**src/rtl/hamming_frame_decoder.sv**
```systemverilog
// hamming_frame_decoder: serial 7E-headed frame receiver that de-interleaves and SEC-decodes 8 Hamming(7,4) codewords
module hamming_frame_decoder (
  input  logic        clk_in,
  input  logic        rst,
  input  logic        data_in,
  input  logic        data_valid,
  output logic [31:0] data_out,
  output logic        data_out_valid,
  output logic [7:0]  corr_flags,
  output logic        locked
);
  localparam logic [7:0] HEADER = 8'h7E;
  typedef enum logic [1:0] {HUNT, COLLECT, DECODE} state_t;
  state_t      r_state, w_next;
  logic [7:0]  r_hunt, w_hunt_sh;
  logic [55:0] r_pay;
  logic [5:0]  r_cnt;
  logic [31:0] w_word;
  logic [7:0]  w_flags;
  assign w_hunt_sh = {r_hunt[6:0], data_in};
  always_ff @(posedge clk_in or posedge rst)
    if (rst) r_state <= HUNT;
    else r_state <= w_next;
  always_comb begin
    w_next = r_state;
    case (r_state)
      HUNT:    w_next = (data_valid && w_hunt_sh == HEADER) ? COLLECT : HUNT;
      COLLECT: w_next = (data_valid && r_cnt == 6'd55) ? DECODE : COLLECT;
      default: w_next = HUNT;
    endcase
  end
  always_comb begin
    locked = (r_state == COLLECT) || (r_state == DECODE);
  end
  // r_pay[i] ends up holding frame bit f[i]; the hunt register keeps shifting in DECODE so back-to-back headers are not lost
  always_ff @(posedge clk_in or posedge rst)
    if (rst) begin
      r_hunt         <= '0;
      r_pay          <= '0;
      r_cnt          <= '0;
      data_out       <= '0;
      data_out_valid <= 1'b0;
      corr_flags     <= '0;
    end else begin
      data_out_valid <= r_state == DECODE;
      if (r_state == DECODE) begin
        data_out   <= w_word;
        corr_flags <= w_flags;
      end
      if (data_valid && r_state != COLLECT) r_hunt <= (w_next == COLLECT) ? 8'd0 : w_hunt_sh;
      if (data_valid && r_state == COLLECT) begin
        r_pay <= {r_pay[54:0], data_in};
        r_cnt <= r_cnt + 6'd1;
      end
      if (r_state == HUNT && w_next == COLLECT) r_cnt <= '0;
    end
  // codeword n bit i sits at frame bit 8i+n
  for (genvar n = 0; n < 8; n++) begin : g_cw
    logic [6:0] w_c, w_f;
    logic [2:0] w_s;
    assign w_c = {r_pay[48+n], r_pay[40+n], r_pay[32+n], r_pay[24+n], r_pay[16+n], r_pay[8+n], r_pay[n]};
    assign w_s = {w_c[3] ^ w_c[4] ^ w_c[5] ^ w_c[6],
                  w_c[1] ^ w_c[2] ^ w_c[5] ^ w_c[6],
                  w_c[0] ^ w_c[2] ^ w_c[4] ^ w_c[6]};
    assign w_f = w_c ^ ((w_s != 3'd0) ? (7'd1 << (w_s - 3'd1)) : 7'd0);
    assign w_word[4*n +: 4] = {w_f[6:4], w_f[2]};
    assign w_flags[n] = |w_s;
  end
endmodule

```
**config.mk**
```make
export PLATFORM = asap7
export DESIGN_NAME = hamming_frame_decoder
export DESIGN_NICKNAME = d
export VERILOG_FILES = /design/src/rtl/hamming_frame_decoder.sv
export SDC_FILE = /design/constraint.sdc
export NUM_CORES = 1
export LEC_CHECK = 0
export ABC_AREA = 1
export BUFFER_PORTS_ARGS = -buffer_cell BUFx2_ASAP7_75t_R
export CORE_MARGIN = 2
export CORE_UTILIZATION = 66
export CORNER = BC
export DETAILED_ROUTE_END_ITERATION = 16
export PLACE_DENSITY_LB_ADDON = 0.25
export SLEW_MARGIN = 20
export SYNTH_ARGS = -nofsm -noshare
export SYNTH_HDL_FRONTEND = slang
export SYNTH_SLANG_ARGS = --single-unit
```
**constraint.sdc**
```tcl
# times in ps, capacitances in fF
create_clock -name clk_in -period 435 [get_ports clk_in]
set_input_delay 87 -clock clk_in [delete_from_list [all_inputs] [get_ports clk_in]]
set_output_delay 87 -clock clk_in [all_outputs]
set_load 5 [all_outputs]
```
* Word level (Yosys, flattened, before mapping) *
Cells that the tools add are included.

storage, ports and cells
  logic and storage cells = 148
  output and inout port bits = 42
  bits of input ports = 4
  flip-flop bits (word level) = 112

operators by class
  add/subtract/negate cells = 9
  shift-type cells = 8
  reductions and logical operators = 24
  multiplexer cells = 14
  equality and inequality tests = 6
  bitwise gates (word level) = 80

operators with widths
  operator             number
  $xor 1x1->1          72
  $mux 7               9
  $shl 1x3->7 const A  8
  $xor 7x7->7          8
  $reduce_bool 3->1    8
  $reduce_or 3->1      8
  $sub 3x1->3 const B  8
  $mux 6               2
  $eq 8x7->1 const B   1
  $add 6x1->6 const B  1
  $eq 6x6->1 const B   1
  $logic_and 1x1->1    5
  $eq 2x1->1 const B   2
  $pmux 2 s2           1
  $eq 2x2->1 const B   1
  $logic_not 2->1      1
  $mux 2               1
  $ne 2x1->1 const B   1
  $reduce_bool 2->1    1
  $logic_or 1x1->1     1
  $mux 1               1

* Logic depth before layout (Yosys ltp) *
Gate-level depths: netlist of the first run.

  depth after elaboration = 7
  gate-level depth with buffers = 8
  depth with buffers taken out = 7

* Worst setup path before layout of the first run *
OpenSTA, ideal clock, no wires.

  path kind = reg2out
  from = register r_state[0]
  to = output port locked
  path buffers = 1
  required time = 348.0 ps
  slack = 187.6 ps
  data arrival time = 160.4 ps
  stages on the path, launching flop included = 6
  cells stage by stage = DFFASRHQNx1 > INVx2 > NOR2x2 > INVx2 > BUFx2 > NAND2x1

on the way
  word-level cells in the longest chain between the ends = 2
  elaborated cells between the ends (all ways) = 3
  classes of those cells = eq/ne: 2; reduce/logical: 1

RTL lines
  element                                   line  RTL
  start, declared                           14    state_t r_state, w_next;
  start signal, assigned                    23    else r_state <= w_next;
  $eq 2x1->1 or $eq 2x2->1 (tied branches)  33    locked = (r_state == COLLECT) || (r_state == DECODE);
  $logic_or 1x1->1 (*)                      33
  end, declared                             10    output logic locked

Every way passes the cells marked *; elsewhere a longest branch is shown, timed or not.

* Worst setup path in the final report of the first run *
  from = register r_state[1]
  to = output port locked

The elaborated chain is that of the path after synthesis.

==> flow_summary.json, run 1 <==
{
  "outcome": "finished, final reports clean",
  "postPlaceCellArea_um2": 112,
  "wl_per_cell_um": 1.82,
  "worst_slew_pin_slew_ps": 229,
  "clk_path_buf_depth": 2,
  "die_h_um": 16.5,
  "leakage_nw": 58.0,
  "cpPeakStageDelay_ps": 56,
  "wl_um": 1710,
  "stdcell_area_um2": 114,
  "gr-total-overflow": 0,
  "finalSetupViolCount": 0,
  "drtIter0Drc": 152,
  "wl_m2_um": 610,
  "worst-path-max-fanout": 17,
  "port_buffers": 45,
  "grt_pass1_vias": 5847,
  "hold_path.class": "flop to flop",
  "syn_area_um2": 104,
  "cp_slowest_cell": "DFFASRHQNx1",
  "grt_start_max_net_pins": 75,
  "fin_crit_sh": 0.784,
  "cts_hold_buf": 0,
  "ys_types": 26,
  "clk_latency_ps": 50,
  "fin_setup_tns_ps": 0,
  "rows": 45,
  "wl_m4_um": 144,
  "die_x_um": 16.5,
  "first_pass_iters": 4,
  "grt_first_pass_wirelength_um": 2860,
  "fmax_mhz": 2930,
  "vias": 6206,
  "drv_cap": 0,
  "cts_setup_buffers": 0,
  "start_util": 0.684,
  "cts_sinks": 112,
  "cp.required_ps": 348,
  "final_hold_viol_count": 0,
  "crit_path_end_kind": "output pin",
  "slew_headroom": 0.284,
  "ys_ff_latch": 112,
  "place_congestion": 0.553,
  "yosysTopAreaCell": "DFFASRHQNx1",
  "clk_pin_slew_ps": 22,
  "ios": 46,
  "path_cells": "INVx1 -> NOR2x1 -> INVx1 -> NAND2x1 -> BUFx2",
  "startpoint_type": "flop",
  "drive_gt1_frac": 0.191,
  "area_delta_synth_final_pct": 9.77,
  "rsz0062_at_grt": "false",
  "ys_top_cells_by_area": "DFFASRHQNx1, XOR2x2, NOR2x1, AO21x1, XOR2x1",
  "layout.nets": 848,
  "fin_crit_ps": 341,
  "ant_nets": 0,
  "cts_buffers": 9,
  "cts_resized": 0,
  "timing.final.ws_setup_ps": 93.9,
  "max-vdd-ir-drop_mv": 6.50,
  "cp_data_arrival_time_ps": 254,
  "cts_tree": "done",
  "die_area_um2": 273,
  "synth_top_area_frac": 0.410,
  "core_area_um2": 152,
  "viasPerCell": 6.62,
  "place_hpwl_um": 1280,
  "yosysWarnings": 1,
  "ys_seq_area_frac": 0.410,
  "clock-root-buffer": "BUFx4",
  "m3_length_um": 919,
  "syn_avg_cell_area_um2": 0.147,
  "drcViolationCount": 0,
  "synthCells": 704,
  "pwr_density_cell_mw_per_mm2": 26200,
  "crit_type": "flop to output pin",
  "place_ws_ps": 152,
  "grt_usage": 0.0774,
  "final_util": 0.751,
  "crit_top_cell": "INVx1",
  "slew_viol_final": 0,
  "skew_ps": 4.01,
  "antenna_cells": 0,
  "htree_levels": 3
}
critical path, delay by kind of cell, from the launching register on:
family | cells | cell delay, ps
buffers and inverters | 3 | 82
flip-flops | 1 | 56
AND/OR/NAND/NOR | 2 | 63
cell families after synthesis:
family,count (synthesis),share of synthesized area
DFF,112,0.410
other,1,0.000422
xor gates and xnor gates,115,0.184
AOI/OAI and AO/OA,179,0.184
and+or+nand+nor,164,0.148
buffers and inverters,133,0.0734
report_power, final:
| group | switching (mW) | leakage [nW] | internal, mW | total [mW] |
|---|---|---|---|---|
| clock | 0.123 | 1.55 | 0.106 | 0.229 |
| combinational | 1.06 | 44.8 | 0.934 | 1.99 |
| sequential | 0.231 | 11.6 | 0.529 | 0.760 |
layout by cell type (no fill, tap or decap), types with 3 or more instances in the layout:
cell         synthesis  routed
NAND2x1             25      25
NOR2x1              95      95
XOR2x2              59      59
INVx1               97      96
AND4x1               4       4
OAI22x1              8       8
OA21x2               6       6
AO21x1              74      74
DFFASRHQNx1        112     112
XNOR2x1             13      13
AOI21x1             35      35
INVx2                3       4
OR4x1                3       3
AOI22x1              8       8
NOR2x2              12      12
BUFx4                0       9
OAI21x1             48      48
AND3x1              20      19
TIEHIx1              1     112
BUFx2               15      46
XNOR2x2             10      10
XOR2x1              33      33
BUFx3                9       4
state kept, by name, summed over array words and instances (netlist names):
register,count
r_state,2
data_out,32
data_out_valid,1
r_pay,56
r_cnt,6
r_hunt,7
corr_flags,8
cells in the mapped netlist, drive strengths merged:
cell         n
AOI21       35
OA21         6
NAND2       27
BUF         33
OAI22        8
XOR2        92
XNOR2       23
AND4         4
AOI22        8
TIEHI        1
OAI21       48
OR4          3
AND3        20
INV        100
AO21        74
AND2         2
NOR2       107
NAND3        1
DFFASRHQN  112
final timing paths:
kind	from	endpoint	slack [ps]	cells after the start
max in group asynchronous	rst	r_pay[50]	269	3
max reg2reg	r_state[1]	r_hunt[3]	165	5
min reg2reg	corr_flags[0]	corr_flags[0]	40	1
min	corr_flags[0]	corr_flags[0]	40	1
max	r_state[1]	locked	94	5
min in group asynchronous	rst	data_out[30]	66	2
area by class of cell:
type | count | area, um^2
tie | 112 | 4.90
fill | 753 | 37.8
clock inverter | 1 | 0.0875
tap | 90 | 2.62
timing repair buffer | 51 | 3.92
clock buffer | 14 | 1.81
multi-input combinational | 458 | 53.6
sequential | 112 | 42.5
inverter | 100 | 4.43
metrics by stage:
step | power [mW] | hold WS [ps] | std cells
2_1_floorplan | 2.63 | 37.9 | 815
3_3_place_gp | 2.73 | 39.2 | 923
3_5_place_dp | 2.76 | 39.5 | 923
4_1_cts | 2.99 | 39.9 | 938
5_1_grt | 3.09 | 41.5 | 938
6_report | 2.98 | 39.8 | 938
routing by layer:
metal / vias up / share of wire / global-route usage
M1: 2314 / - / -
M2: 3491 / 0.36 / 0.175
M3: 362 / 0.54 / 0.166
M4: 39 / 0.084 / 0.0145
M5: 0 / 0.018 / 0.0179
M6: 0 / 0 / 0
M7: - / 0 / 0
(Power assumes the default switching activity.)
==> inputs of run 2 (changes only) <==
--- a/config.mk
+++ b/config.mk
@@ -5,10 +5,10 @@
 export SDC_FILE = /design/constraint.sdc
 export NUM_CORES = 1
 export LEC_CHECK = 0
-export ABC_AREA = 1
+export ABC_AREA = 0
 export BUFFER_PORTS_ARGS = -buffer_cell BUFx2_ASAP7_75t_R
 export CORE_MARGIN = 2
-export CORE_UTILIZATION = 66
+export CORE_UTILIZATION = 61
 export CORNER = BC
 export DETAILED_ROUTE_END_ITERATION = 16
 export PLACE_DENSITY_LB_ADDON = 0.25
==> constraint.sdc (replaced) <==
# times in ps, capacitances in fF
create_clock -name clk_in -period 331 [get_ports clk_in]
set_input_delay 66.2 -clock clk_in [delete_from_list [all_inputs] [get_ports clk_in]]
set_output_delay 66.2 -clock clk_in [all_outputs]
set_load 5 [all_outputs]
==> run 2 against run 1 <==
  * Synthesized cell count shrank 14%
  * Critical path depth is the same
  * Critical path type unchanged
  * Highest routed layer unchanged
  * Utilization shrank 5.7 points
==> flow_summary.json, run 2 <==
{
  "synth_most_common_cell": "DFFASRHQNx1",
  "yosysTopAreaCell": "DFFASRHQNx1",
  "pwr-share-seq": 0.384,
  "ys_top_cells_by_count": "DFFASRHQNx1, AND2x2, INVx1, AOI21x1, XNOR2x2",
  "rsz0062_at_grt": "false",
  "start_util": 0.624,
  "place_hpwl_um": 1090,
  "antenna_cells": 0,
  "clk_latency_ps": 50,
  "slew_viol_final": 0,
  "drcViolationCount": 0,
  "cts_buffers": 9,
  "grt_pass1_vias": 5201,
  "place_ws_ps": 97.4,
  "r2r_start": "r_state[0]",
  "startpoint_type": "flop",
  "fin_setup_tns_ps": 0,
  "cts_sinks": 112,
  "pwr-share-comb": 0.465,
  "async_flop_share": 1.00,
  "worst_slew_pin_slew_ps": 148,
  "ys_types": 27,
  "final_util": 0.693,
  "htree_levels": 3,
  "pwr_density_cell_mw_per_mm2": 19200,
  "top_regs": "r_pay: 56 flops, data_out: 32 flops, corr_flags: 8 flops",
  "crit_type": "flop to output pin",
  "drtIter0Drc": 158,
  "internal_power_mw": 1.23,
  "fin_crit_sh": 0.829,
  "wl_per_cell_um": 1.77,
  "yosysWarnings": 1,
  "critPathCapture": "locked",
  "synth_top_area_frac": 0.455,
  "finalSetupViolCount": 0,
  "grt_start_max_net_pins": 62,
  "grt_usage": 0.0705,
  "slew_headroom": 0.539,
  "leakage_nw": 59.7,
  "drive_gt1_frac": 0.350,
  "dp_cells": 820,
  "clk_pin_slew_ps": 23,
  "crit_path_end_kind": "output pin",
  "hold_path.class": "primary input to flop",
  "ios": 46,
  "clk_path_buf_depth": 2,
  "switching_power_mw": 0.761,
  "first_pass_iters": 4,
  "cts_tree": "done",
  "ant_nets": 0,
  "hold_slack_ps": 30.6,
  "skew_ps": 3.72,
  "fin_crit_ps": 274,
  "regMostFlops": "r_pay",
  "place_congestion": 0.583,
  "crit_start": "r_state[1]",
  "cts_resized": 0,
  "viasPerCell": 6.74,
  "cts_setup_buffers": 0,
  "ys_seq_area_frac": 0.455,
  "synthFlopType": "DFFASRHQNx1",
  "drv_cap": 0,
  "clkPwrFrac": 0.151,
  "switching_share": 0.382,
  "core_area_um2": 150,
  "reg2regPathDepth": 5,
  "max-vdd-ir-drop_mv": 5.47,
  "gr-total-overflow": 0,
  "fin_cells": 836,
  "die_h_um": 16.4,
  "die_x_um": 16.4,
  "layout.nets": 745,
  "area_delta_synth_final_pct": 11.1,
  "final_cell_mix": "DFFASRHQNx1, TIEHIx1, AND2x2, INVx1, AOI21x1",
  "die_area_um2": 268,
  "cp_data_arrival_time_ps": 208,
  "timing.final.ws_setup_ps": 56.6,
  "syn_area_um2": 93.4,
  "cts_hold_buf": 0,
  "clock-root-buffer": "BUFx4",
  "fmax_mhz": 3640,
  "largest_register_ff_count": 56,
  "rows": 45,
  "outcome": "finished, final reports clean",
  "cp.required_ps": 265,
  "port_buffers": 45,
  "grt_first_pass_wirelength_um": 2520,
  "vias": 5633,
  "synthCells": 603,
  "wl_um": 1480,
  "ys_ff_latch": 112,
  "worst-r2r-setup-slack_ps": 99,
  "ys_top_cells_by_area": "DFFASRHQNx1, XNOR2x2, AOI21x1, AND2x2, XOR2x2",
  "worst_r2r_endpoint": "r_pay[41]",
  "worst-path-max-fanout": 43,
  "syn_avg_cell_area_um2": 0.155,
  "final_hold_viol_count": 0
}
-- run 2: cells by family (layout without fill, tap and decap cells) --
group / count (synthesis) / count (layout) / synth area share
AO/OA/AOI/OAI: 125 / 125 / 0.147
XOR/XNOR: 100 / 100 / 0.174
buffers and inverters: 98 / 130 / 0.0629
flip-flops: 112 / 112 / 0.455
other: 1 / 112 / 0.000468
AND/OR/NAND/NOR: 167 / 167 / 0.161
-- run 2: critical path, cell delays in order (launching register included) --
cell and delay [ps]:
DFFASRHQNx1 55, INVx2 21, NAND2x1 10, BUFx3 31, NAND2x1 17, BUFx2 22
-- run 2: metrics by stage --
stage | power [mW] | area [um^2]
detailed placement | 1.71 | 102
global placement | 1.70 | 102
global route | 2.06 | 104
floorplan | 1.57 | 98.3
CTS | 2.00 | 104
finish | 1.99 | 104
-- run 2: routing by layer --
| metal | vias to the layer above | wire, um | global-route usage |
|---|---|---|---|
| M1 | 2091 | - | - |
| M2 | 3189 | 554 | 0.163 |
| M3 | 312 | 764 | 0.145 |
| M4 | 41 | 122 | 0.0158 |
| M5 | 0 | 35 | 0.0190 |
| M6 | 0 | 0 | 0 |
| M7 | - | 0 | 0 |
-- run 2: worst min path at each step --
| stage | slack [ps] | from | cells after the start | to |
|---|---|---|---|---|
| finish | 31 | data_in | 2 | r_hunt[0] |
| global route | 27 | data_in | 2 | r_hunt[0] |
| CTS | 29 | data_in | 2 | r_hunt[0] |
| detailed placement | 38 | data_out[15] | 1 | data_out[15] |
| global placement | 38 | data_out[11] | 1 | data_out[11] |
| floorplan | 37 | data_out[11] | 1 | data_out[11] |
-- run 2: area by class of cell --
class	count	area [um^2]
Fill cell	752	45.9
Tap cell	90	2.62
Timing Repair Buffer	51	3.98
Tie cell	112	4.90
Inverter	63	2.78
Clock inverter	1	0.0729
Clock buffer	15	1.88
Sequential cell	112	42.5
Multi-Input combinational cell	392	45.0
-- run 2: power by group through the flow --
stage | Sequential (mW) | Combinational (mW) | Clock [mW]
6_report | 0.765 | 0.925 | 0.301
5_1_grt | 0.775 | 0.964 | 0.320
4_1_cts | 0.766 | 0.931 | 0.305
3_5_place_dp | 0.781 | 0.928 | 0
3_3_place_gp | 0.779 | 0.916 | 0
2_1_floorplan | 0.762 | 0.808 | 0
==> inputs of run 3 (changes only) <==
--- a/config.mk
+++ b/config.mk
@@ -5,10 +5,10 @@
 export SDC_FILE = /design/constraint.sdc
 export NUM_CORES = 1
 export LEC_CHECK = 0
-export ABC_AREA = 0
+export ABC_AREA = 1
 export BUFFER_PORTS_ARGS = -buffer_cell BUFx2_ASAP7_75t_R
 export CORE_MARGIN = 2
-export CORE_UTILIZATION = 61
+export CORE_UTILIZATION = 62
 export CORNER = BC
 export DETAILED_ROUTE_END_ITERATION = 16
 export PLACE_DENSITY_LB_ADDON = 0.25
==> constraint.sdc (replaced) <==
# times in ps, capacitances in fF
create_clock -name clk_in -period 270 [get_ports clk_in]
set_input_delay 54 -clock clk_in [delete_from_list [all_inputs] [get_ports clk_in]]
set_output_delay 54 -clock clk_in [all_outputs]
set_load 5 [all_outputs]
==> run 3 against run 2 <==
  * Critical path type unchanged
  * Worst setup slack lost 36 ps
  * Cell count grew 13%
  * Register-to-register slack lost 35 ps
  * Die area grew 6.9%
  * Highest routed layer unchanged
  * Global-route usage grew 0.51 points
==> flow_summary.json, run 3 (synthesis gave the netlist of run 1 again) <==
{
  "outcome": "finished, final reports clean",
  "pwr_density_cell_mw_per_mm2": 42300,
  "cts_sinks": 112,
  "topRoutingLayerUsed": "M5",
  "multi_input_area_um2": 53.6,
  "wl_um": 1750,
  "switching_share": 0.475,
  "wl_m2_um": 619,
  "gr-total-overflow": 0,
  "crit_path_end_kind": "output pin",
  "largest_register_ff_count": 56,
  "die_x_um": 16.9,
  "rsz0062_at_grt": "false",
  "first_pass_iters": 3,
  "core_area_um2": 163,
  "power_mw": 4.84,
  "grt_usage": 0.0757,
  "cts_buffers": 9,
  "cp_slowest_cell": "DFFASRHQNx1",
  "drtIter0Drc": 136,
  "regMostFlops": "r_pay",
  "grt_first_pass_wirelength_um": 2860,
  "cts_resized": 0,
  "ios": 46,
  "fin_crit_sh": 0.925,
  "clock-root-buffer": "BUFx4",
  "pwr-share-comb": 0.671,
  "fin_cells": 948,
  "finalSetupViolCount": 0,
  "startpoint_type": "flop",
  "hold_path.class": "primary input to async pin",
  "die_area_um2": 287,
  "worst_slew_pin_slew_ps": 110,
  "m3_length_um": 950,
  "wl_per_cell_um": 1.85,
  "fin_setup_tns_ps": 0,
  "cp.required_ps": 216,
  "worst-path-max-fanout": 13,
  "cp_data_arrival_time_ps": 196,
  "ant_nets": 0,
  "clk_latency_ps": 51,
  "clk_path_buf_depth": 2,
  "port_buffers": 45,
  "place_congestion": 0.548,
  "clkPwrFrac": 0.080,
  "cts_tree": "done",
  "clk_pin_slew_ps": 23,
  "crit_type": "flop to output pin",
  "drv_cap": 0,
  "leakage_nw": 58.5,
  "fmax_mhz": 4000,
  "drcViolationCount": 0,
  "cpPeakStageDelay_ps": 48,
  "place_hpwl_um": 1310,
  "drive_gt1_frac": 0.197,
  "final_cell_mix": "DFFASRHQNx1, TIEHIx1, INVx1, NOR2x1, AO21x1",
  "area_delta_synth_final_pct": 10.4,
  "viasPerCell": 6.58,
  "grt_start_max_net_pins": 46,
  "htree_levels": 3,
  "regArea_um2": 42.5,
  "num-fill-cells": 821,
  "path_cells": "BUFx3 -> NOR2x1 -> INVx1 -> NAND2x1 -> BUFx2",
  "top_regs": "r_pay: 56 flops, data_out: 32 flops, corr_flags: 8 flops",
  "fin_crit_ps": 250,
  "internal_power_mw": 2.54,
  "antenna_cells": 0,
  "critical_path.top_delay_family": "buffers and inverters",
  "worst-path-buf-inv": 3,
  "pwr-share-seq": 0.250,
  "cts_hold_buf": 0,
  "skew_ps": 4.00,
  "start_util": 0.636,
  "die_h_um": 16.9,
  "slew_viol_final": 0,
  "final_hold_viol_count": 0,
  "switching_power_mw": 2.30,
  "grt_pass1_vias": 5867,
  "rows": 47,
  "cts_setup_buffers": 0,
  "max-vdd-ir-drop_mv": 9.35,
  "vias": 6236,
  "wl_m4_um": 145,
  "layout.nets": 853,
  "slew_headroom": 0.655,
  "dp_cells": 932
}
[run 3: cell count changes in the layout (fill, tap and decap cells not counted), moves of 10 or more]
cell	delta
AOI21x1	-22
OR4x1	-10
XNOR2x2	-46
NOR2x1	+90
XOR2x1	+31
OA21x2	-12
OAI21x1	+39
OR3x1	-14
AND2x2	-66
AO21x1	+47
XOR2x2	+27
INVx1	+35
NOR2x2	+12
[run 3: layer usage]
metal	global-route usage	vias to the layer above
M2	0.167	3554
M6	0	0
M5	0.0174	0
M4	0.0140	48
M7	0	-
M1	-	2323
M3	0.167	311
[run 3: path summary, 6_finish.rpt]
path | end | slack (ps) | depth (start not counted) | start
max in group asynchronous | data_out[16] | 173 | 3 | rst
min in group clk_in | r_hunt[0] | 18 | 2 | data_in
worst max-delay path | locked | 20 | 5 | r_state[0]
worst min register to register | corr_flags[2] | 40 | 1 | corr_flags[2]
worst max register to register | data_out[12] | 64 | 6 | r_pay[51]
worst min-delay path | r_cnt[0] | 14 | 2 | rst
[run 3: area by class of cell]
type                            count  share of cell area
Clock buffer                       13              0.0157
Tap cell                           94              0.0239
Inverter                          100              0.0387
Tie cell                          112              0.0428
Timing Repair Buffer               56              0.0381
Sequential cell                   112               0.371
Clock inverter                      3             0.00204
Multi-Input combinational cell    458               0.468
[run 3: metrics by stage]
step | instance area (um^2) | setup WS (ps) | hold slack [ps] | utilization
global placement | 112 | 63.9 | 39.2 | 0.690
CTS | 114 | 18.8 | 13.9 | 0.702
detailed placement | 112 | 61.6 | 39.4 | 0.690
floorplan | 109 | 9.08 | 37.9 | -
global route | 114 | 11.4 | 12.4 | 0.702
finish | 114 | 20.1 | 14.3 | 0.702
[run 3: power groups by stage]
stage / registers (mW) / logic [mW] / clock network, mW
after global placement: 1.22 / 3.19 / 0
after CTS: 1.21 / 3.25 / 0.388
final: 1.21 / 3.24 / 0.385
after floorplan: 1.12 / 3.11 / 0
after global routing: 1.23 / 3.37 / 0.405
after detailed placement: 1.23 / 3.24 / 0
[run 3: worst reg2reg max path: cells and delay by family (launching register included)]
kind / cells / stage delay, ps
DFF: 1 / 76
and+or+nand+nor: 1 / 16
xor gates and xnor gates: 3 / 79
AOI/OAI and AO/OA: 2 / 24
